<file path="config.mk">
export PLATFORM = asap7
export DESIGN_NAME = muldiv_ctrl_flat
export DESIGN_NICKNAME = d
export VERILOG_FILES = /design/src/rtl/muldiv_pkg.sv /design/src/rtl/muldiv_if.sv /design/src/rtl/div_radix2_iter.sv /design/src/rtl/muldiv_ctrl.sv /design/src/flat_wrapper.sv
export SDC_FILE = /design/constraint.sdc
export NUM_CORES = 2
export LEC_CHECK = 0
export BUFFER_PORTS_ARGS = -buffer_cell BUFx4_ASAP7_75t_R
export CAP_MARGIN = 20
export CORE_MARGIN = 1
export CORE_UTILIZATION = 50
export CORNER = BC
export DETAILED_ROUTE_END_ITERATION = 12
export PLACE_DENSITY = 0.82
export RECOVER_POWER = 50
export REMOVE_ABC_BUFFERS = 1
export SLEW_MARGIN = 40
export SYNTH_ARGS = -nofsm -noshare
export SYNTH_HDL_FRONTEND = slang
export SYNTH_SLANG_ARGS = --single-unit
</file>
<file path="constraint.sdc">
# times in ps, capacitances in fF
create_clock -name clk -period 1010 [get_ports clk]
set_clock_uncertainty 20 [all_clocks]
set_input_delay 202 -clock clk [delete_from_list [all_inputs] [get_ports clk]]
set_output_delay 202 -clock clk [all_outputs]
set_load 3 [all_outputs]
</file>
<file path="src/rtl/muldiv_pkg.sv">
// Shared types and constants for the HI/LO multiply/divide controller.
// The MULDIV_DIV0_FAST_EN build option is consumed by muldiv_ctrl.
package muldiv_pkg;

    localparam int unsigned XLEN      = 32;
    localparam int unsigned DIV_ITERS = 32;
    localparam int unsigned DIV_CNT_W = 5;

    localparam logic [2:0] OP_NONE  = 3'd0;
    localparam logic [2:0] OP_MULT  = 3'd1;
    localparam logic [2:0] OP_MULTU = 3'd2;
    localparam logic [2:0] OP_DIV   = 3'd3;
    localparam logic [2:0] OP_DIVU  = 3'd4;
    localparam logic [2:0] OP_MTHI  = 3'd5;
    localparam logic [2:0] OP_MTLO  = 3'd6;

    typedef enum logic [1:0] {
        ST_IDLE = 2'd0,
        ST_PREP = 2'd1,
        ST_RUN  = 2'd2,
        ST_DONE = 2'd3
    } state_t;

    typedef struct packed {
        logic [XLEN-1:0] hi;
        logic [XLEN-1:0] lo;
    } hilo_t;

    // Two's-complement negate when neg is set.
    function automatic logic [XLEN-1:0] neg_if(input logic neg, input logic [XLEN-1:0] x);
        return neg ? XLEN'(-x) : x;
    endfunction

endpackage

</file>
<file path="src/rtl/muldiv_if.sv">
// EX-stage <-> HI/LO controller bundle: instruction side in, stall and HI/LO write port out.
interface muldiv_if;
    import muldiv_pkg::*;

    logic            valid_e;
    logic [2:0]      op_e;
    logic [XLEN-1:0] src_a;
    logic [XLEN-1:0] src_b;
    logic            flush_e;
    logic            stall_e;
    logic            busy;
    logic            hi_we;
    logic            lo_we;
    logic [XLEN-1:0] hi_wdata;
    logic [XLEN-1:0] lo_wdata;
    logic            div_zero;

    modport master (
        output valid_e, op_e, src_a, src_b, flush_e,
        input  stall_e, busy, hi_we, lo_we, hi_wdata, lo_wdata, div_zero
    );

    modport slave (
        input  valid_e, op_e, src_a, src_b, flush_e,
        output stall_e, busy, hi_we, lo_we, hi_wdata, lo_wdata, div_zero
    );

endinterface

</file>
<file path="src/rtl/div_radix2_iter.sv">
// One restoring radix-2 division step with its partial-remainder, quotient and divisor registers.
module div_radix2_iter
    import muldiv_pkg::*;
(
    input  logic            clk,
    input  logic            rst,
    input  logic            load,
    input  logic            step,
    input  logic            clear,
    input  logic [XLEN-1:0] dividend,
    input  logic [XLEN-1:0] divisor,
    output logic [XLEN-1:0] rem_nxt_c,
    output logic [XLEN-1:0] quo_nxt_c
);

    logic [XLEN-1:0] rem_q;
    logic [XLEN-1:0] quo_q;
    logic [XLEN-1:0] dvs_q;
    logic [XLEN:0]   shifted;
    logic [XLEN-1:0] diff;
    logic            ge;

    // quo_q doubles as the dividend shift register; quotient bits enter from the right
    always_comb begin
        shifted   = {rem_q, quo_q[XLEN-1]};
        ge        = shifted >= {1'b0, dvs_q};
        diff      = shifted[XLEN-1:0] - dvs_q;
        rem_nxt_c = ge ? diff : shifted[XLEN-1:0];
        quo_nxt_c = {quo_q[XLEN-2:0], ge};
    end

    always_ff @(posedge clk) begin
        if (rst || clear) begin
            rem_q <= '0;
            quo_q <= '0;
            dvs_q <= '0;
        end else if (load) begin
            rem_q <= '0;
            quo_q <= dividend;
            dvs_q <= divisor;
        end else if (step) begin
            rem_q <= rem_nxt_c;
            quo_q <= quo_nxt_c;
        end
    end

endmodule

</file>
<file path="src/rtl/muldiv_ctrl.sv">
// EX-stage HI/LO controller: single-cycle multiply, MTHI/MTLO, 32-step sequenced divide.
// Build option MULDIV_DIV0_FAST_EN: zero divisor skips the iterations and drives div_zero.
module muldiv_ctrl
    import muldiv_pkg::*;
(
    input  logic     clk,
    input  logic     rst,
    muldiv_if.slave  bus
);

    state_t                state_q, state_d;
    logic [DIV_CNT_W-1:0]  cnt_q;
    logic [XLEN-1:0]       a_q, b_q;
    logic                  signed_q, sign_a_q, sign_b_q;
    logic                  hi_we_q, lo_we_q;
    hilo_t                 wdata_q, div_res, mul_res;
    logic [2*XLEN-1:0]     mul_a, mul_b;
    logic [XLEN-1:0]       rem_c, quo_c;
    logic                  accept, is_div_op, last_iter, b_zero, sign_a_c, sign_b_c;
    logic                  div_load, div_step, div_clear, to_done, kill;

    assign accept    = (state_q == ST_IDLE) && bus.valid_e && !bus.flush_e && !rst;
    assign is_div_op = (bus.op_e == OP_DIV) || (bus.op_e == OP_DIVU);
    assign last_iter = (cnt_q == DIV_CNT_W'(DIV_ITERS - 1));
    assign b_zero    = (b_q == '0);
    assign sign_a_c  = signed_q & a_q[XLEN-1];
    assign sign_b_c  = signed_q & b_q[XLEN-1];
    assign kill      = (state_q == ST_DONE) && bus.flush_e;

    always_ff @(posedge clk) begin
        if (rst) state_q <= ST_IDLE;
        else     state_q <= state_d;
    end

    always_comb begin
        state_d = state_q;
        case (state_q)
            ST_IDLE: if (accept && is_div_op) state_d = ST_PREP;
            ST_PREP: begin
                if (bus.flush_e) state_d = ST_IDLE;
`ifdef MULDIV_DIV0_FAST_EN
                else if (b_zero) state_d = ST_DONE;
`endif
                else             state_d = ST_RUN;
            end
            ST_RUN: begin
                if (bus.flush_e)    state_d = ST_IDLE;
                else if (last_iter) state_d = ST_DONE;
            end
            ST_DONE: state_d = ST_IDLE;
            default: state_d = ST_IDLE;
        endcase
    end

    // stall is combinational so EX holds in the very cycle a divide is accepted
    always_comb begin
        bus.stall_e = 1'b0;
        bus.busy    = (state_q != ST_IDLE);
        div_load    = 1'b0;
        div_step    = 1'b0;
        div_clear   = 1'b0;
        to_done     = 1'b0;
        case (state_q)
            ST_IDLE: bus.stall_e = accept && is_div_op;
            ST_PREP: begin
                bus.stall_e = !bus.flush_e;
                div_load    = !bus.flush_e;
                div_clear   = bus.flush_e;
                to_done     = (state_d == ST_DONE);
            end
            ST_RUN: begin
                bus.stall_e = !bus.flush_e;
                div_step    = !bus.flush_e;
                div_clear   = bus.flush_e;
                to_done     = (state_d == ST_DONE);
            end
            default: ;
        endcase
    end

    div_radix2_iter u_iter (
        .clk       (clk),
        .rst       (rst),
        .load      (div_load),
        .step      (div_step),
        .clear     (div_clear),
        .dividend  (neg_if(sign_a_c, a_q)),
        .divisor   (neg_if(sign_b_c, b_q)),
        .rem_nxt_c (rem_c),
        .quo_nxt_c (quo_c)
    );

    // Operands are captured at accept; signs are fixed in PREP
    always_ff @(posedge clk) begin
        if (rst) begin
            a_q      <= '0;
            b_q      <= '0;
            signed_q <= 1'b0;
            sign_a_q <= 1'b0;
            sign_b_q <= 1'b0;
            cnt_q    <= '0;
        end else begin
            if (accept && is_div_op) begin
                a_q      <= bus.src_a;
                b_q      <= bus.src_b;
                signed_q <= (bus.op_e == OP_DIV);
            end
            if (div_load) begin
                sign_a_q <= sign_a_c;
                sign_b_q <= sign_b_c;
            end
            cnt_q <= div_step ? cnt_q + DIV_CNT_W'(1) : '0;
        end
    end

    // Sign-extended 64-bit product; the low 64 bits are correct for both signednesses
    always_comb begin
        mul_a   = {{XLEN{(bus.op_e == OP_MULT) & bus.src_a[XLEN-1]}}, bus.src_a};
        mul_b   = {{XLEN{(bus.op_e == OP_MULT) & bus.src_b[XLEN-1]}}, bus.src_b};
        mul_res = mul_a * mul_b;
    end

    always_comb begin
        if (b_zero) begin
            div_res.hi = a_q;
            div_res.lo = '1;
        end else begin
            div_res.hi = neg_if(sign_a_q, rem_c);
            div_res.lo = neg_if(sign_a_q ^ sign_b_q, quo_c);
        end
    end

    always_ff @(posedge clk) begin
        if (rst) begin
            hi_we_q <= 1'b0;
            lo_we_q <= 1'b0;
            wdata_q <= '0;
        end else begin
            hi_we_q <= 1'b0;
            lo_we_q <= 1'b0;
            if (accept) begin
                case (bus.op_e)
                    OP_MULT, OP_MULTU: begin
                        hi_we_q <= 1'b1;
                        lo_we_q <= 1'b1;
                        wdata_q <= mul_res;
                    end
                    OP_MTHI: begin
                        hi_we_q    <= 1'b1;
                        wdata_q.hi <= bus.src_a;
                    end
                    OP_MTLO: begin
                        lo_we_q    <= 1'b1;
                        wdata_q.lo <= bus.src_a;
                    end
                    default: ;
                endcase
            end else if (to_done) begin
                hi_we_q <= 1'b1;
                lo_we_q <= 1'b1;
                wdata_q <= div_res;
            end
        end
    end

    // A flush in DONE drops the divide result; earlier MULT/MT* pulses are never in DONE
    assign bus.hi_we    = hi_we_q & ~kill;
    assign bus.lo_we    = lo_we_q & ~kill;
    assign bus.hi_wdata = wdata_q.hi;
    assign bus.lo_wdata = wdata_q.lo;

`ifdef MULDIV_DIV0_FAST_EN
    logic div_zero_q;

    always_ff @(posedge clk) begin
        if (rst) div_zero_q <= 1'b0;
        else     div_zero_q <= to_done && b_zero;
    end

    assign bus.div_zero = div_zero_q & ~kill;
`else
    assign bus.div_zero = 1'b0;
`endif

endmodule
</file>
<file path="src/flat_wrapper.sv">
// flat-port wrapper written by rule: the top's interface ports become plain ports
module muldiv_ctrl_flat import muldiv_pkg::*;
  (clk, rst, bus_valid_e, bus_op_e, bus_src_a, bus_src_b, bus_flush_e, bus_stall_e, bus_busy, bus_hi_we, bus_lo_we, bus_hi_wdata, bus_lo_wdata, bus_div_zero);
  muldiv_if bus_i ();
  input  logic clk;
  input  logic rst;
  input wire logic [$bits(bus_i.valid_e)-1:0] bus_valid_e;
  input wire logic [$bits(bus_i.op_e)-1:0] bus_op_e;
  input wire logic [$bits(bus_i.src_a)-1:0] bus_src_a;
  input wire logic [$bits(bus_i.src_b)-1:0] bus_src_b;
  input wire logic [$bits(bus_i.flush_e)-1:0] bus_flush_e;
  output wire logic [$bits(bus_i.stall_e)-1:0] bus_stall_e;
  output wire logic [$bits(bus_i.busy)-1:0] bus_busy;
  output wire logic [$bits(bus_i.hi_we)-1:0] bus_hi_we;
  output wire logic [$bits(bus_i.lo_we)-1:0] bus_lo_we;
  output wire logic [$bits(bus_i.hi_wdata)-1:0] bus_hi_wdata;
  output wire logic [$bits(bus_i.lo_wdata)-1:0] bus_lo_wdata;
  output wire logic [$bits(bus_i.div_zero)-1:0] bus_div_zero;
  assign bus_i.valid_e = bus_valid_e;
  assign bus_i.op_e = bus_op_e;
  assign bus_i.src_a = bus_src_a;
  assign bus_i.src_b = bus_src_b;
  assign bus_i.flush_e = bus_flush_e;
  assign bus_stall_e = bus_i.stall_e;
  assign bus_busy = bus_i.busy;
  assign bus_hi_we = bus_i.hi_we;
  assign bus_lo_we = bus_i.lo_we;
  assign bus_hi_wdata = bus_i.hi_wdata;
  assign bus_lo_wdata = bus_i.lo_wdata;
  assign bus_div_zero = bus_i.div_zero;
  muldiv_ctrl u_core (.clk(clk), .rst(rst), .bus(bus_i));
endmodule
</file>
<file path="asap7_excerpts/config.mk">
# Some lines of asap7/config.mk
# A value set with ?= is a default, which the design's own settings replace.
export DONT_USE_CELLS          = *x1p*_ASAP7* *xp*_ASAP7*
export DONT_USE_CELLS          += SDF* ICG*
export IO_PLACER_H             ?= M4
export IO_PLACER_V             ?= M5
export MIN_ROUTING_LAYER       ?= M2
export MIN_CLK_ROUTING_LAYER   ?= M4
export MAX_ROUTING_LAYER       ?= M7
</file>
<file path="asap7_excerpts/tech.lef">
# Some lines of asap7/lef/asap7_tech_1x_201209.lef
LAYER M2
  TYPE ROUTING ;
  DIRECTION HORIZONTAL ;
  WIDTH 0.018 ;
  PITCH 0.045 0.036 ;
END M2
LAYER M3
  TYPE ROUTING ;
  DIRECTION VERTICAL ;
  PITCH 0.036 ;
  WIDTH 0.018 ;
END M3
LAYER M4
  TYPE ROUTING ;
  DIRECTION HORIZONTAL ;
  PITCH 0.048 ;
  WIDTH 0.024 ;
END M4
LAYER M5
  TYPE ROUTING ;
  DIRECTION VERTICAL ;
  PITCH 0.048 ;
  WIDTH 0.024 ;
END M5
LAYER M6
  TYPE ROUTING ;
  DIRECTION HORIZONTAL ;
  PITCH 0.064 ;
  WIDTH 0.032 ;
END M6
LAYER M7
  TYPE ROUTING ;
  DIRECTION VERTICAL ;
  PITCH 0.064 ;
  WIDTH 0.032 ;
  TYPE ROUTING ;
  DIRECTION VERTICAL ;
END M7
# Some lines of asap7/lef/asap7sc7p5t_28_R_1x_220121a.lef
SITE asap7sc7p5t
  CLASS CORE ;
  SIZE 0.054 BY 0.270 ;
END asap7sc7p5t
</file>
<file path="asap7_excerpts/setRC.tcl">
# Some lines of asap7/setRC.tcl
# Resistance in kohm and capacitance in fF, per um of wire. Final timing uses extracted values instead.
set_layer_rc -layer M2 -resistance 4.62311E-02 -capacitance 1.84542E-01
set_layer_rc -layer M3 -resistance 3.63251E-02 -capacitance 1.53955E-01
set_layer_rc -layer M4 -resistance 2.03083E-02 -capacitance 1.89434E-01
set_layer_rc -layer M5 -resistance 1.93005E-02 -capacitance 1.71593E-01
set_layer_rc -layer M6 -resistance 1.18619E-02 -capacitance 1.76146E-01
set_layer_rc -layer M7 -resistance 1.25311E-02 -capacitance 1.47030E-01
set_wire_rc -signal -resistance 3.23151E-02 -capacitance 1.73323E-01
set_wire_rc -clock -resistance 5.13971E-02 -capacitance 1.44549E-01
</file>
<file path="asap7_excerpts/cells.lib">
/* An excerpt, not the whole library; the values are those that the flow read. It holds, for a
   selection of cell families, the type with the most total area after synthesis. It also covers
   part of the worst setup path after layout. Delay tables are given for some arcs of that path, cut
   to the rows and columns near its slews and loads. The other tables are samples, cut to their
   first index points. All files have the units and conditions of the first. Everything else is left
   out. */
/* asap7/lib/NLDM/asap7sc7p5t_AO_RVT_FF_nldm_211120.lib.gz */
library (asap7sc7p5t_AO_RVT_FF_nldm_211120) {
  delay_model : table_lookup;
  capacitive_load_unit (1,ff);
  leakage_power_unit : "1pW";
  time_unit : "1ps";
  voltage_unit : "1V";
  input_threshold_pct_fall : 50;
  input_threshold_pct_rise : 50;
  nom_temperature : 0;
  nom_voltage : 0.77;
  output_threshold_pct_fall : 50;
  output_threshold_pct_rise : 50;
  slew_lower_threshold_pct_fall : 10;
  slew_lower_threshold_pct_rise : 10;
  slew_upper_threshold_pct_fall : 90;
  slew_upper_threshold_pct_rise : 90;
  operating_conditions (PVT_0P77V_0C) {
    process : 1;
    temperature : 0;
    voltage : 0.77;
  }
  lu_table_template (delay_template_7x7_x1) {
    variable_1 : input_net_transition;
    variable_2 : total_output_net_capacitance;
  }
  cell (AO21x1_ASAP7_75t_R) {
    area : 0.08748;
    pin (Y) {
      direction : output;
      function : "(A1 * A2) + (B)";
      max_capacitance : 46.08;
      timing () {
        related_pin : "A2";
        timing_sense : positive_unate;
        timing_type : combinational;
        cell_rise (delay_template_7x7_x1) {
          index_1 ("5, 10, 20, 40");
          index_2 ("0.72, 1.44");
          values ( \
            "12.3905, 14.6609", \
            "13.773, 16.0403", \
            "15.9433, 18.2661", \
            "18.6427, 20.9522" \
          );
        }
      }
    }
    pin (A1) {
      direction : input;
      capacitance : 0.620008;
    }
    pin (A2) {
      direction : input;
      capacitance : 0.634173;
    }
    pin (B) {
      direction : input;
      capacitance : 0.634463;
    }
  }
}
/* asap7/lib/NLDM/asap7sc7p5t_INVBUF_RVT_FF_nldm_220122.lib.gz */
library (asap7sc7p5t_INVBUF_RVT_FF_nldm_211120) {
  lu_table_template (delay_template_7x7_x1) {
    variable_1 : input_net_transition;
    variable_2 : total_output_net_capacitance;
  }
  cell (BUFx3_ASAP7_75t_R) {
    area : 0.08748;
    pin (Y) {
      direction : output;
      function : "A";
      max_capacitance : 92.16;
      timing () {
        related_pin : "A";
        timing_sense : positive_unate;
        timing_type : combinational;
        cell_fall (delay_template_7x7_x1) {
          index_1 ("5, 10, 20");
          index_2 ("1.44, 2.88, 5.76, 11.52, 23.04, 46.08");
          values ( \
            "12.1753, 13.7857, 16.5021, 21.2998, 30.376, 48.2728", \
            "13.7892, 15.4008, 18.1104, 22.91, 31.9999, 49.9048", \
            "16.8735, 18.4813, 21.196, 26.0084, 35.091, 52.977" \
          );
        }
      }
    }
    pin (A) {
      direction : input;
      capacitance : 0.693513;
    }
  }
  cell (INVx1_ASAP7_75t_R) {
    area : 0.04374;
    leakage_power () {
      value : 32.6162;
    }
    pin (Y) {
      direction : output;
      function : "!A";
      max_capacitance : 46.08;
    }
    pin (A) {
      direction : input;
      capacitance : 0.683716;
    }
  }
}
/* asap7/lib/NLDM/asap7sc7p5t_SIMPLE_RVT_FF_nldm_211120.lib.gz */
library (asap7sc7p5t_SIMPLE_RVT_FF_nldm_250407) {
  lu_table_template (delay_template_7x7) {
    variable_1 : input_net_transition;
    variable_2 : total_output_net_capacitance;
  }
  power_lut_template (power_template_7x7) {
    variable_1 : input_transition_time;
    variable_2 : total_output_net_capacitance;
  }
  cell (AND2x2_ASAP7_75t_R) {
    area : 0.08748;
    cell_leakage_power : 91.3895;
    leakage_power () {
      value : 91.3895;
    }
    pin (Y) {
      direction : output;
      function : "(A * B)";
      max_capacitance : 92.16;
    }
    pin (A) {
      direction : input;
      capacitance : 0.565527;
    }
    pin (B) {
      direction : input;
      capacitance : 0.577011;
    }
  }
  cell (FAx1_ASAP7_75t_R) {
    area : 0.20412;
    cell_leakage_power : 145.43;
    leakage_power () {
      value : 145.43;
    }
    pin (CON) {
      direction : output;
      function : "(!A * !B) + (!A * !CI) + (!B * !CI)";
      max_capacitance : 46.08;
      internal_power () {
        related_pin : "CI";
        rise_power (power_template_7x7) {
          index_1 ("5, 10");
          index_2 ("0.72, 1.44, 2.88");
          values ( \
            "0.563796, 0.567679, 0.570539", \
            "0.555499, 0.561588, 0.566847" \
          );
        }
      }
    }
    pin (SN) {
      direction : output;
      function : "(A * B * !CI) + (A * !B * CI) + (!A * B * CI) + (!A * !B * !CI)";
      max_capacitance : 46.08;
      timing () {
        related_pin : "A";
        timing_sense : non_unate;
        timing_type : combinational;
        cell_fall (delay_template_7x7) {
          index_1 ("5, 10, 20");
          index_2 ("0.72, 1.44, 2.88");
          values ( \
            "26.9074, 35.9573, 53.8866", \
            "28.2328, 37.3191, 55.275", \
            "30.541, 39.719, 57.7367" \
          );
        }
      }
    }
    pin (A) {
      direction : input;
      capacitance : 2.04328;
    }
    pin (B) {
      direction : input;
      capacitance : 2.24198;
    }
    pin (CI) {
      direction : input;
      capacitance : 1.65129;
    }
  }
  cell (XNOR2x2_ASAP7_75t_R) {
    area : 0.16038;
    cell_leakage_power : 154.365;
    leakage_power () {
      value : 154.365;
    }
    pin (Y) {
      direction : output;
      function : "(A * B) + (!A * !B)";
      max_capacitance : 92.16;
      timing () {
        related_pin : "B";
        timing_sense : non_unate;
        timing_type : combinational;
        cell_rise (delay_template_7x7) {
          index_1 ("10, 20");
          index_2 ("1.44, 2.88, 5.76");
          values ( \
            "21.748, 24.0141, 28.081", \
            "24.3823, 26.647, 30.717" \
          );
        }
      }
    }
    pin (A) {
      direction : input;
      capacitance : 1.08224;
    }
    pin (B) {
      direction : input;
      capacitance : 1.01434;
    }
  }
}
</file>
# Word-level counts from Yosys, hierarchy flattened
# Index checks and enable logic that the tools add are counted.
# Widths: inputs -> output; s select.
# word_totals
word_cells,93
output_inout_bits,69
reg_bits,236
in_bits,71
# op_classes
n_mul,1
n_eq_ne,13
n_addsub,6
muxes,27
reduce_logical,22
n_lt_le_gt_ge,1
n_bitwise,9
# op_table
operator,count
$mux 32,7
$mux 64,3
$neg 32->32,4
$pmux 32 s2,2
$mul 33x33->64,1
$ge 33x32->1,1
$logic_not 32->1,1
$sub 32x32->32,1
$eq 3x3->1 const B,3
$mux 1,9
$mux 2,4
$pmux 2 s4,1
$reduce_or 2->1,4
$and 1x1->1,6
$eq 2x2->1 const B,3
$eq 3x2->1 const B,2
$ne 3x3->1 const B,2
$reduce_bool 2->1,3
$reduce_or 3->1,2
$add 5x1->5 const B,1
$eq 5x5->1 const B,1
$logic_and 1x1->1,5
$reduce_and 2->1,2
$eq 3x1->1 const B,1
other kinds (7),10

# Depth between registers and ports, before layout
# depth
ltp_word,11
depth_mapped,39
ltp_nobuf,35

# By module
# From an unflattened synthesis, not the netlist that was laid out.
# hier_totals
cells_unflattened,7479
area_unflattened_um2,801.433
# by_module_without_submodules
mod,area_each_um2,instances,cells_per_inst,seq_area_each_um2
muldiv_ctrl,690.465,1,6544,40.824
div_radix2_iter,110.968,1,935,27.994

# Least setup slack after synthesis
# OpenSTA, ideal clock, no wires.
# synth_path
path_type,input to register
startpoint,input port bus_src_a[2]
endpoint,register u_core.wdata_q (netlist bit u_core.bus.hi_wdata[22])
path_buffers,3
setup_slack_ps,-73.2
stages,33
t_required_ps,979.9
setup_ps,10.1
arrival_time_ps,1053.1
path_cell_list,BUFx2 BUFx2 BUFx2 AND2x2 FAx1 FAx1 FAx1 OR3x1 AND2x2 XOR2x2 FAx1 INVx1 FAx1 AO22x1 OA22x2 INVx1 FAx1 MAJx2 MAJx2 OA21x2 OA31x2 OA211x2 OA21x2 OA21x2 OA21x2 OA21x2 OA21x2 OA21x2 OA21x2 XNOR2x2 OA211x2 OR3x1 OA211x2
# synth_via
elab_chain_cells,3
# synth_lines
element,line,rtl
start: declaration,flat_wrapper.sv:9,input wire logic [$bits(bus_i.src_a)-1:0] bus_src_a;
$mul 33x33->64,muldiv_ctrl.sv:120,mul_res = mul_a * mul_b;
$pmux 32 s2,muldiv_ctrl.sv:142,case (bus.op_e)
$mux 64,muldiv_ctrl.sv:141,if (accept) begin
end signal: assignment,muldiv_ctrl.sv:146,wdata_q <= mul_res;
end signal: assignment,muldiv_ctrl.sv:161,wdata_q <= div_res;
end: declaration,muldiv_ctrl.sv:16,"hilo_t wdata_q, div_res, mul_res;"
# Every way passes these cells.
# A chain may end at the register's enable or synchronous reset.

# Worst setup path after layout
# layout_path
startpoint,input port bus_src_a[9]
endpoint,register u_core.wdata_q (netlist bit u_core.bus.hi_wdata[28])
# Same word-level chain as after synthesis.

# Use of the excerpt's cells after synthesis
# synth_cells_by_type
cell_type,count,area_um2
FAx1,1025,209.223
AND2x2,1108,96.928
INVx1,1975,86.386
XNOR2x2,438,70.246
AO21x1,205,17.933
BUFx3,3,0.262
other types (43),2548,306.209
total,7302,787.189

# Cell delays on the worst setup path of the routed design
# With extracted wires. A load is pins plus wire; the timer also models wire resistance, so a delay can differ from the table's value at that load.
# layout_path_start
path_type,input to register
port_arrival_ps,202.0
# layout_path_arcs
cell_type,arc,edge_in_out,wire_delay_in_ps,input_transition_ps,load_fF,arc_delay_ps,t_out_ps
BUFx4,A to Y,fall to fall,0.0,0.1,2.17,16.8,218.9
BUFx3,A to Y,fall to fall,0.1,8.4,35.28,26.4,245.4
AND2x2,A to Y,fall to fall,38.5,132.4,2.38,41.3,325.2
FAx1,B to SN,fall to fall,0.2,13.2,1.19,34.1,359.5
INVx1,A to Y,fall to rise,0.1,27.7,2.09,15.3,374.9
FAx1,A to SN,rise to fall,0.1,19.5,0.73,30.5,405.6
INVx1,A to Y,fall to rise,0.1,20.7,1.77,12.7,418.3
FAx1,CI to SN,rise to fall,0.1,15.9,0.91,31.7,450.1
INVx1,A to Y,fall to rise,0.1,22.5,2.18,14.4,464.6
FAx1,A to SN,rise to fall,0.1,18.6,0.94,33.0,497.7
INVx1,A to Y,fall to rise,0.1,23.2,2.32,15.0,512.8
FAx1,B to SN,rise to fall,0.2,19.5,1.46,39.4,552.4
(+11 left out),--,--,--,--,--,--,--
OA21x2,B to Y,fall to fall,0.1,10.1,0.57,12.9,814.0
OA211x2,B to Y,fall to fall,0.0,5.9,0.93,24.8,838.9
OA21x2,B to Y,fall to fall,0.1,9.8,2.53,15.4,854.4
OA21x2,A1 to Y,fall to fall,0.6,11.4,2.57,20.1,875.1
BUFx3,A to Y,fall to fall,0.5,11.3,2.75,15.6,891.2
OA21x2,A1 to Y,fall to fall,0.3,8.2,1.73,18.1,909.6
OR2x2,B to Y,fall to fall,0.2,8.9,2.18,18.5,928.3
OA211x2,A2 to Y,fall to fall,0.3,10.1,1.06,22.8,951.5
XNOR2x2,B to Y,fall to rise,0.1,10.1,0.72,20.6,972.2
AO21x1,A2 to Y,rise to rise,0.1,6.8,0.78,13.1,985.3
AO21x1,A2 to Y,rise to rise,0.1,10.5,0.73,13.9,999.3
OA21x2,A2 to Y,rise to rise,0.1,11.4,0.80,15.8,1015.1
# layout_capture
arrival_time_ps,1015.2
t_required_ps,1044.9
setup_slack_ps,29.7

==> run summary <==
======================================================================================
Vias in the first global route                                                   55100
Element type at the critical path start                                   primary input
Mapped Avg Cell Area                                                         0.108 um2
Run status                                                                complete, no violations
Distinct cells, synth                                                               49
M2 Usage GRT                                                                     27.5%
Clock Sink Count                                                                   236
Least-Margin Pin Slew                                                           240 ps
Adder and majority cell fraction of the synthesized area                         29.0%
Worst setup EP type                                                          flip-flop
Last weighted congestion value of the routability-driven placer                  0.625
Clock buffer count from CTS                                                         14
Area of the mapped netlist                                                     787 um2
Global routing M4 resource utilization                                           3.70%
Area of the die                                                               1740 um2
Die outline height                                                             41.7 um
Simple-gate share of the synthesized area                                        23.2%
Maximum fanout along the worst path                                                 35
Io pins                                                                            140
Critical path's slowest cell                                              FAx1_ASAP7_75t_R
Post-synthesis sequential element count                                            236
Number of remaining DRC errors                                                       0
Unrepaired setup endpoints after global routing                                     no
Number of inserted diodes                                                            0
Setup TNS after final layout                                                      0 ps
Input/output buffers                                                               138
Worst Path Arrival                                                             1015 ps
Hold Path Class                                                           flip-flop to flip-flop
Number of failing setup endpoints in the final timing report                         0
Final worst-path setup slack                                                   29.7 ps
Largest buffer count on any clock path                                               3
Maximum number of pins on one net before global-route repair                        82
Latest clock arrival within the worst-skew pair                                  68 ps
Clock slew at the register clock pins of the worst setup and hold paths          14 ps
First-pass GRT wire length                                                     29.3 mm
Min Clock Period, post-route                                                    980 ps
Total wire length after detailed routing                                       18.6 mm
Share of synthesized flip-flops with an asynchronous set or reset                   0%
Maximum clock frequency                                                       1020 MHz
Synth-to-layout area growth                                                      3.19%
X dimension of the die                                                         41.7 um
CTS Hold Bufs                                                                        0
WL per Instance                                                                2.42 um
Post-layout nets                                                                  8396
Cells after Synth                                                                 7302
Count of antenna-violating nets left after detailed routing                          0
Total via count after detailed routing                                           56700
Post-synthesis sequential area ratio                                             8.74%
H-tree level count                                                                   1
Overflow after GRT                                                                   0
Number of gates given a new drive strength after cts                                 0
Core Region                                                                   1560 um2
Largest stage delay on the critical path                                         64 ps
Largest family of logic cells by synthesized area                          adder cells
Pre-CTS setup slack                                                           -25.9 ps
HPWL after DPL                                                                 15.5 mm
Site Rows                                                                          146
Xor-xnor portion of the synthesized cell area                                    12.3%
Vias per cell                                                                     7.39
Final Hold Viols                                                                     0
GRT Overall Usage                                                                13.0%
Cell types occupying the most area after synthesis                        FAx1_ASAP7_75t_R (27%), AND2x2_ASAP7_75t_R (12%), INVx1_ASAP7_75t_R (11%)
Clock tree from TritonCTS                                                         done
Share of layout cells above drive strength 1                                     39.6%
Root Buffer Master                                                        BUFx8_ASAP7_75t_R
Required time reported for the critical path endpoint                          1045 ps
M3 track demand over resource                                                    29.0%
1st-pass router iterations                                                           5
Number of setup buffers added after CTS                                              0
Initial core utilization                                                         50.4%
Relative slew slack                                                              25.0%
Fraction of post-synthesis cell area in the top cell type by area                26.6%
Busiest layer in global routing                                                     M3
DRT iter0 DRCs                                                                    1371
Period utilization                                                               97.1%
Cell accounting for the most synthesized area                             FAx1_ASAP7_75t_R
Warning count from the yosys run                                                     1
Fraction of the mapped netlist area in compound gates                            11.8%
Commonest register cell after synthesis                                   DFFHQNx1_ASAP7_75t_R
CP Class                                                                  primary input to flip-flop
Max-capacitance violation count                                                      0
Max Slew Vio Count                                                                   0
======================================================================================
==> worst paths after layout <==
path                           from                 endpoint  slack [ps]  depth (start not counted)
min                 u_core.cnt_q[2]          u_core.cnt_q[2]          26                          2
max reg2reg  u_core.u_iter.dvs_q[0]  u_core.bus.hi_wdata[31]         348                         20
max                    bus_src_a[9]  u_core.bus.hi_wdata[28]          30                         33
min reg2reg         u_core.cnt_q[2]          u_core.cnt_q[2]          26                          2
==> cells by family after synthesis <==
logic type,count (synthesis)
AO/OA/AOI/OAI,834
XOR/XNOR,605
adder cells (fa/ha/maj),1172
buffers and inverters,2398
flip-flops,236
other,1
AND/OR/NAND/NOR,2056
==> cell type report <==
cell class,instances,area [um2]
inverters,1975,86.4
flip-flops and latches,236,68.8
clock inverters,3,0.889
clock buffers,21,5.06
fillers,7211,750
well taps,366,10.7
repair buffers,405,39.7
tie cells,1,0.0437
multi-input cells,4667,601
==> synthesized netlist by cell type (2+ instances only) <==
library cell and instances:
AOI211x1_ASAP7_75t_R 5, AND3x1_ASAP7_75t_R 113, FAx1_ASAP7_75t_R 1025, OR2x2_ASAP7_75t_R 130
OR3x1_ASAP7_75t_R 110, OA222x2_ASAP7_75t_R 7, AND5x1_ASAP7_75t_R 14, XOR2x2_ASAP7_75t_R 166
AOI22x1_ASAP7_75t_R 4, BUFx3_ASAP7_75t_R 3, AO221x1_ASAP7_75t_R 42, BUFx6f_ASAP7_75t_R 3
AND2x2_ASAP7_75t_R 1108, MAJx2_ASAP7_75t_R 147, AND5x2_ASAP7_75t_R 4, OA211x2_ASAP7_75t_R 245
AO32x1_ASAP7_75t_R 14, INVx1_ASAP7_75t_R 1975, NOR3x1_ASAP7_75t_R 2, AO211x2_ASAP7_75t_R 2
AOI221x1_ASAP7_75t_R 6, AOI21x1_ASAP7_75t_R 33, NOR2x1_ASAP7_75t_R 204, XNOR2x2_ASAP7_75t_R 438
OA21x2_ASAP7_75t_R 188, OR4x1_ASAP7_75t_R 15, DFFHQNx1_ASAP7_75t_R 236, AND3x2_ASAP7_75t_R 2
AO22x1_ASAP7_75t_R 11, AO31x2_ASAP7_75t_R 7, NAND3x1_ASAP7_75t_R 4, BUFx2_ASAP7_75t_R 416
OA22x2_ASAP7_75t_R 7, OAI21x1_ASAP7_75t_R 53, AO21x1_ASAP7_75t_R 205, NAND2x1_ASAP7_75t_R 316
AND4x1_ASAP7_75t_R 30
==> critical path: cells and delay by family <==
kind | cells | cell delay (ps)
adders and majority gates | 8 | 296
and+or+nand+nor | 3 | 87
xor gates and xnor gates | 2 | 57
buffers and inverters | 11 | 173
AOI/OAI and AO/OA | 9 | 157
==> flip-flops by register name (all words and copies together) (netlist names) <==
name	cells
u_core.a_q	32
u_core.state_q	2
u_core.sign_b_q	1
u_core.sign_a_q	1
u_core.bus.lo_wdata	32
u_core.cnt_q	5
u_core.bus.hi_wdata	32
u_core.lo_we_q	1
u_core.u_iter.rem_q	32
u_core.hi_we_q	1
u_core.b_q	32
u_core.u_iter.quo_q	32
u_core.signed_q	1
u_core.u_iter.dvs_q	32
==> cells in the final DEF, fill, tap and decap left out, types with 30 or more instances in the layout <==
| master | count |
|---|---|
| NAND2x1_ASAP7_75t_R | 315 |
| XNOR2x2_ASAP7_75t_R | 438 |
| XOR2x2_ASAP7_75t_R | 166 |
| OAI21x1_ASAP7_75t_R | 53 |
| AND2x2_ASAP7_75t_R | 1108 |
| BUFx3_ASAP7_75t_R | 220 |
| BUFx4_ASAP7_75t_R | 136 |
| AND4x1_ASAP7_75t_R | 30 |
| FAx1_ASAP7_75t_R | 1025 |
| AOI21x1_ASAP7_75t_R | 33 |
| NOR2x1_ASAP7_75t_R | 203 |
| AND3x1_ASAP7_75t_R | 114 |
| INVx1_ASAP7_75t_R | 1975 |
| OA211x2_ASAP7_75t_R | 245 |
| BUFx6f_ASAP7_75t_R | 41 |
| OR2x2_ASAP7_75t_R | 130 |
| AO221x1_ASAP7_75t_R | 42 |
| OA21x2_ASAP7_75t_R | 188 |
| OR3x1_ASAP7_75t_R | 108 |
| AO21x1_ASAP7_75t_R | 204 |
| MAJx2_ASAP7_75t_R | 147 |
| DFFHQNx1_ASAP7_75t_R | 235 |
==> layer usage <==
layer  routed length [um]  part of all wire, %
M3                   9910                   53
M4                   3110                   17
M5                    624                  3.4
M6                      9                0.048
M7                     16                0.086
M2                   4900                   26
==> per-stage QoR <==
| stage | std cells | hold slack (ps) | util, % | cell area, um2 |
|---|---|---|---|---|
| 5_1_grt | 7674 | 28.2 | 52.0 | 812 |
| 6_report | 7674 | 25.9 | 52.0 | 812 |
| 4_1_cts | 7674 | 26.3 | 52.0 | 813 |
| 3_3_place_gp | 7643 | 24.9 | 51.6 | 806 |
| 2_1_floorplan | 6879 | 18.8 | - | 756 |
| 3_5_place_dp | 7650 | 25.9 | 51.6 | 807 |
Power is left out: the tool's default activity adds up to more than one toggle a clock period on the data nets, which glitch-free logic cannot reach.
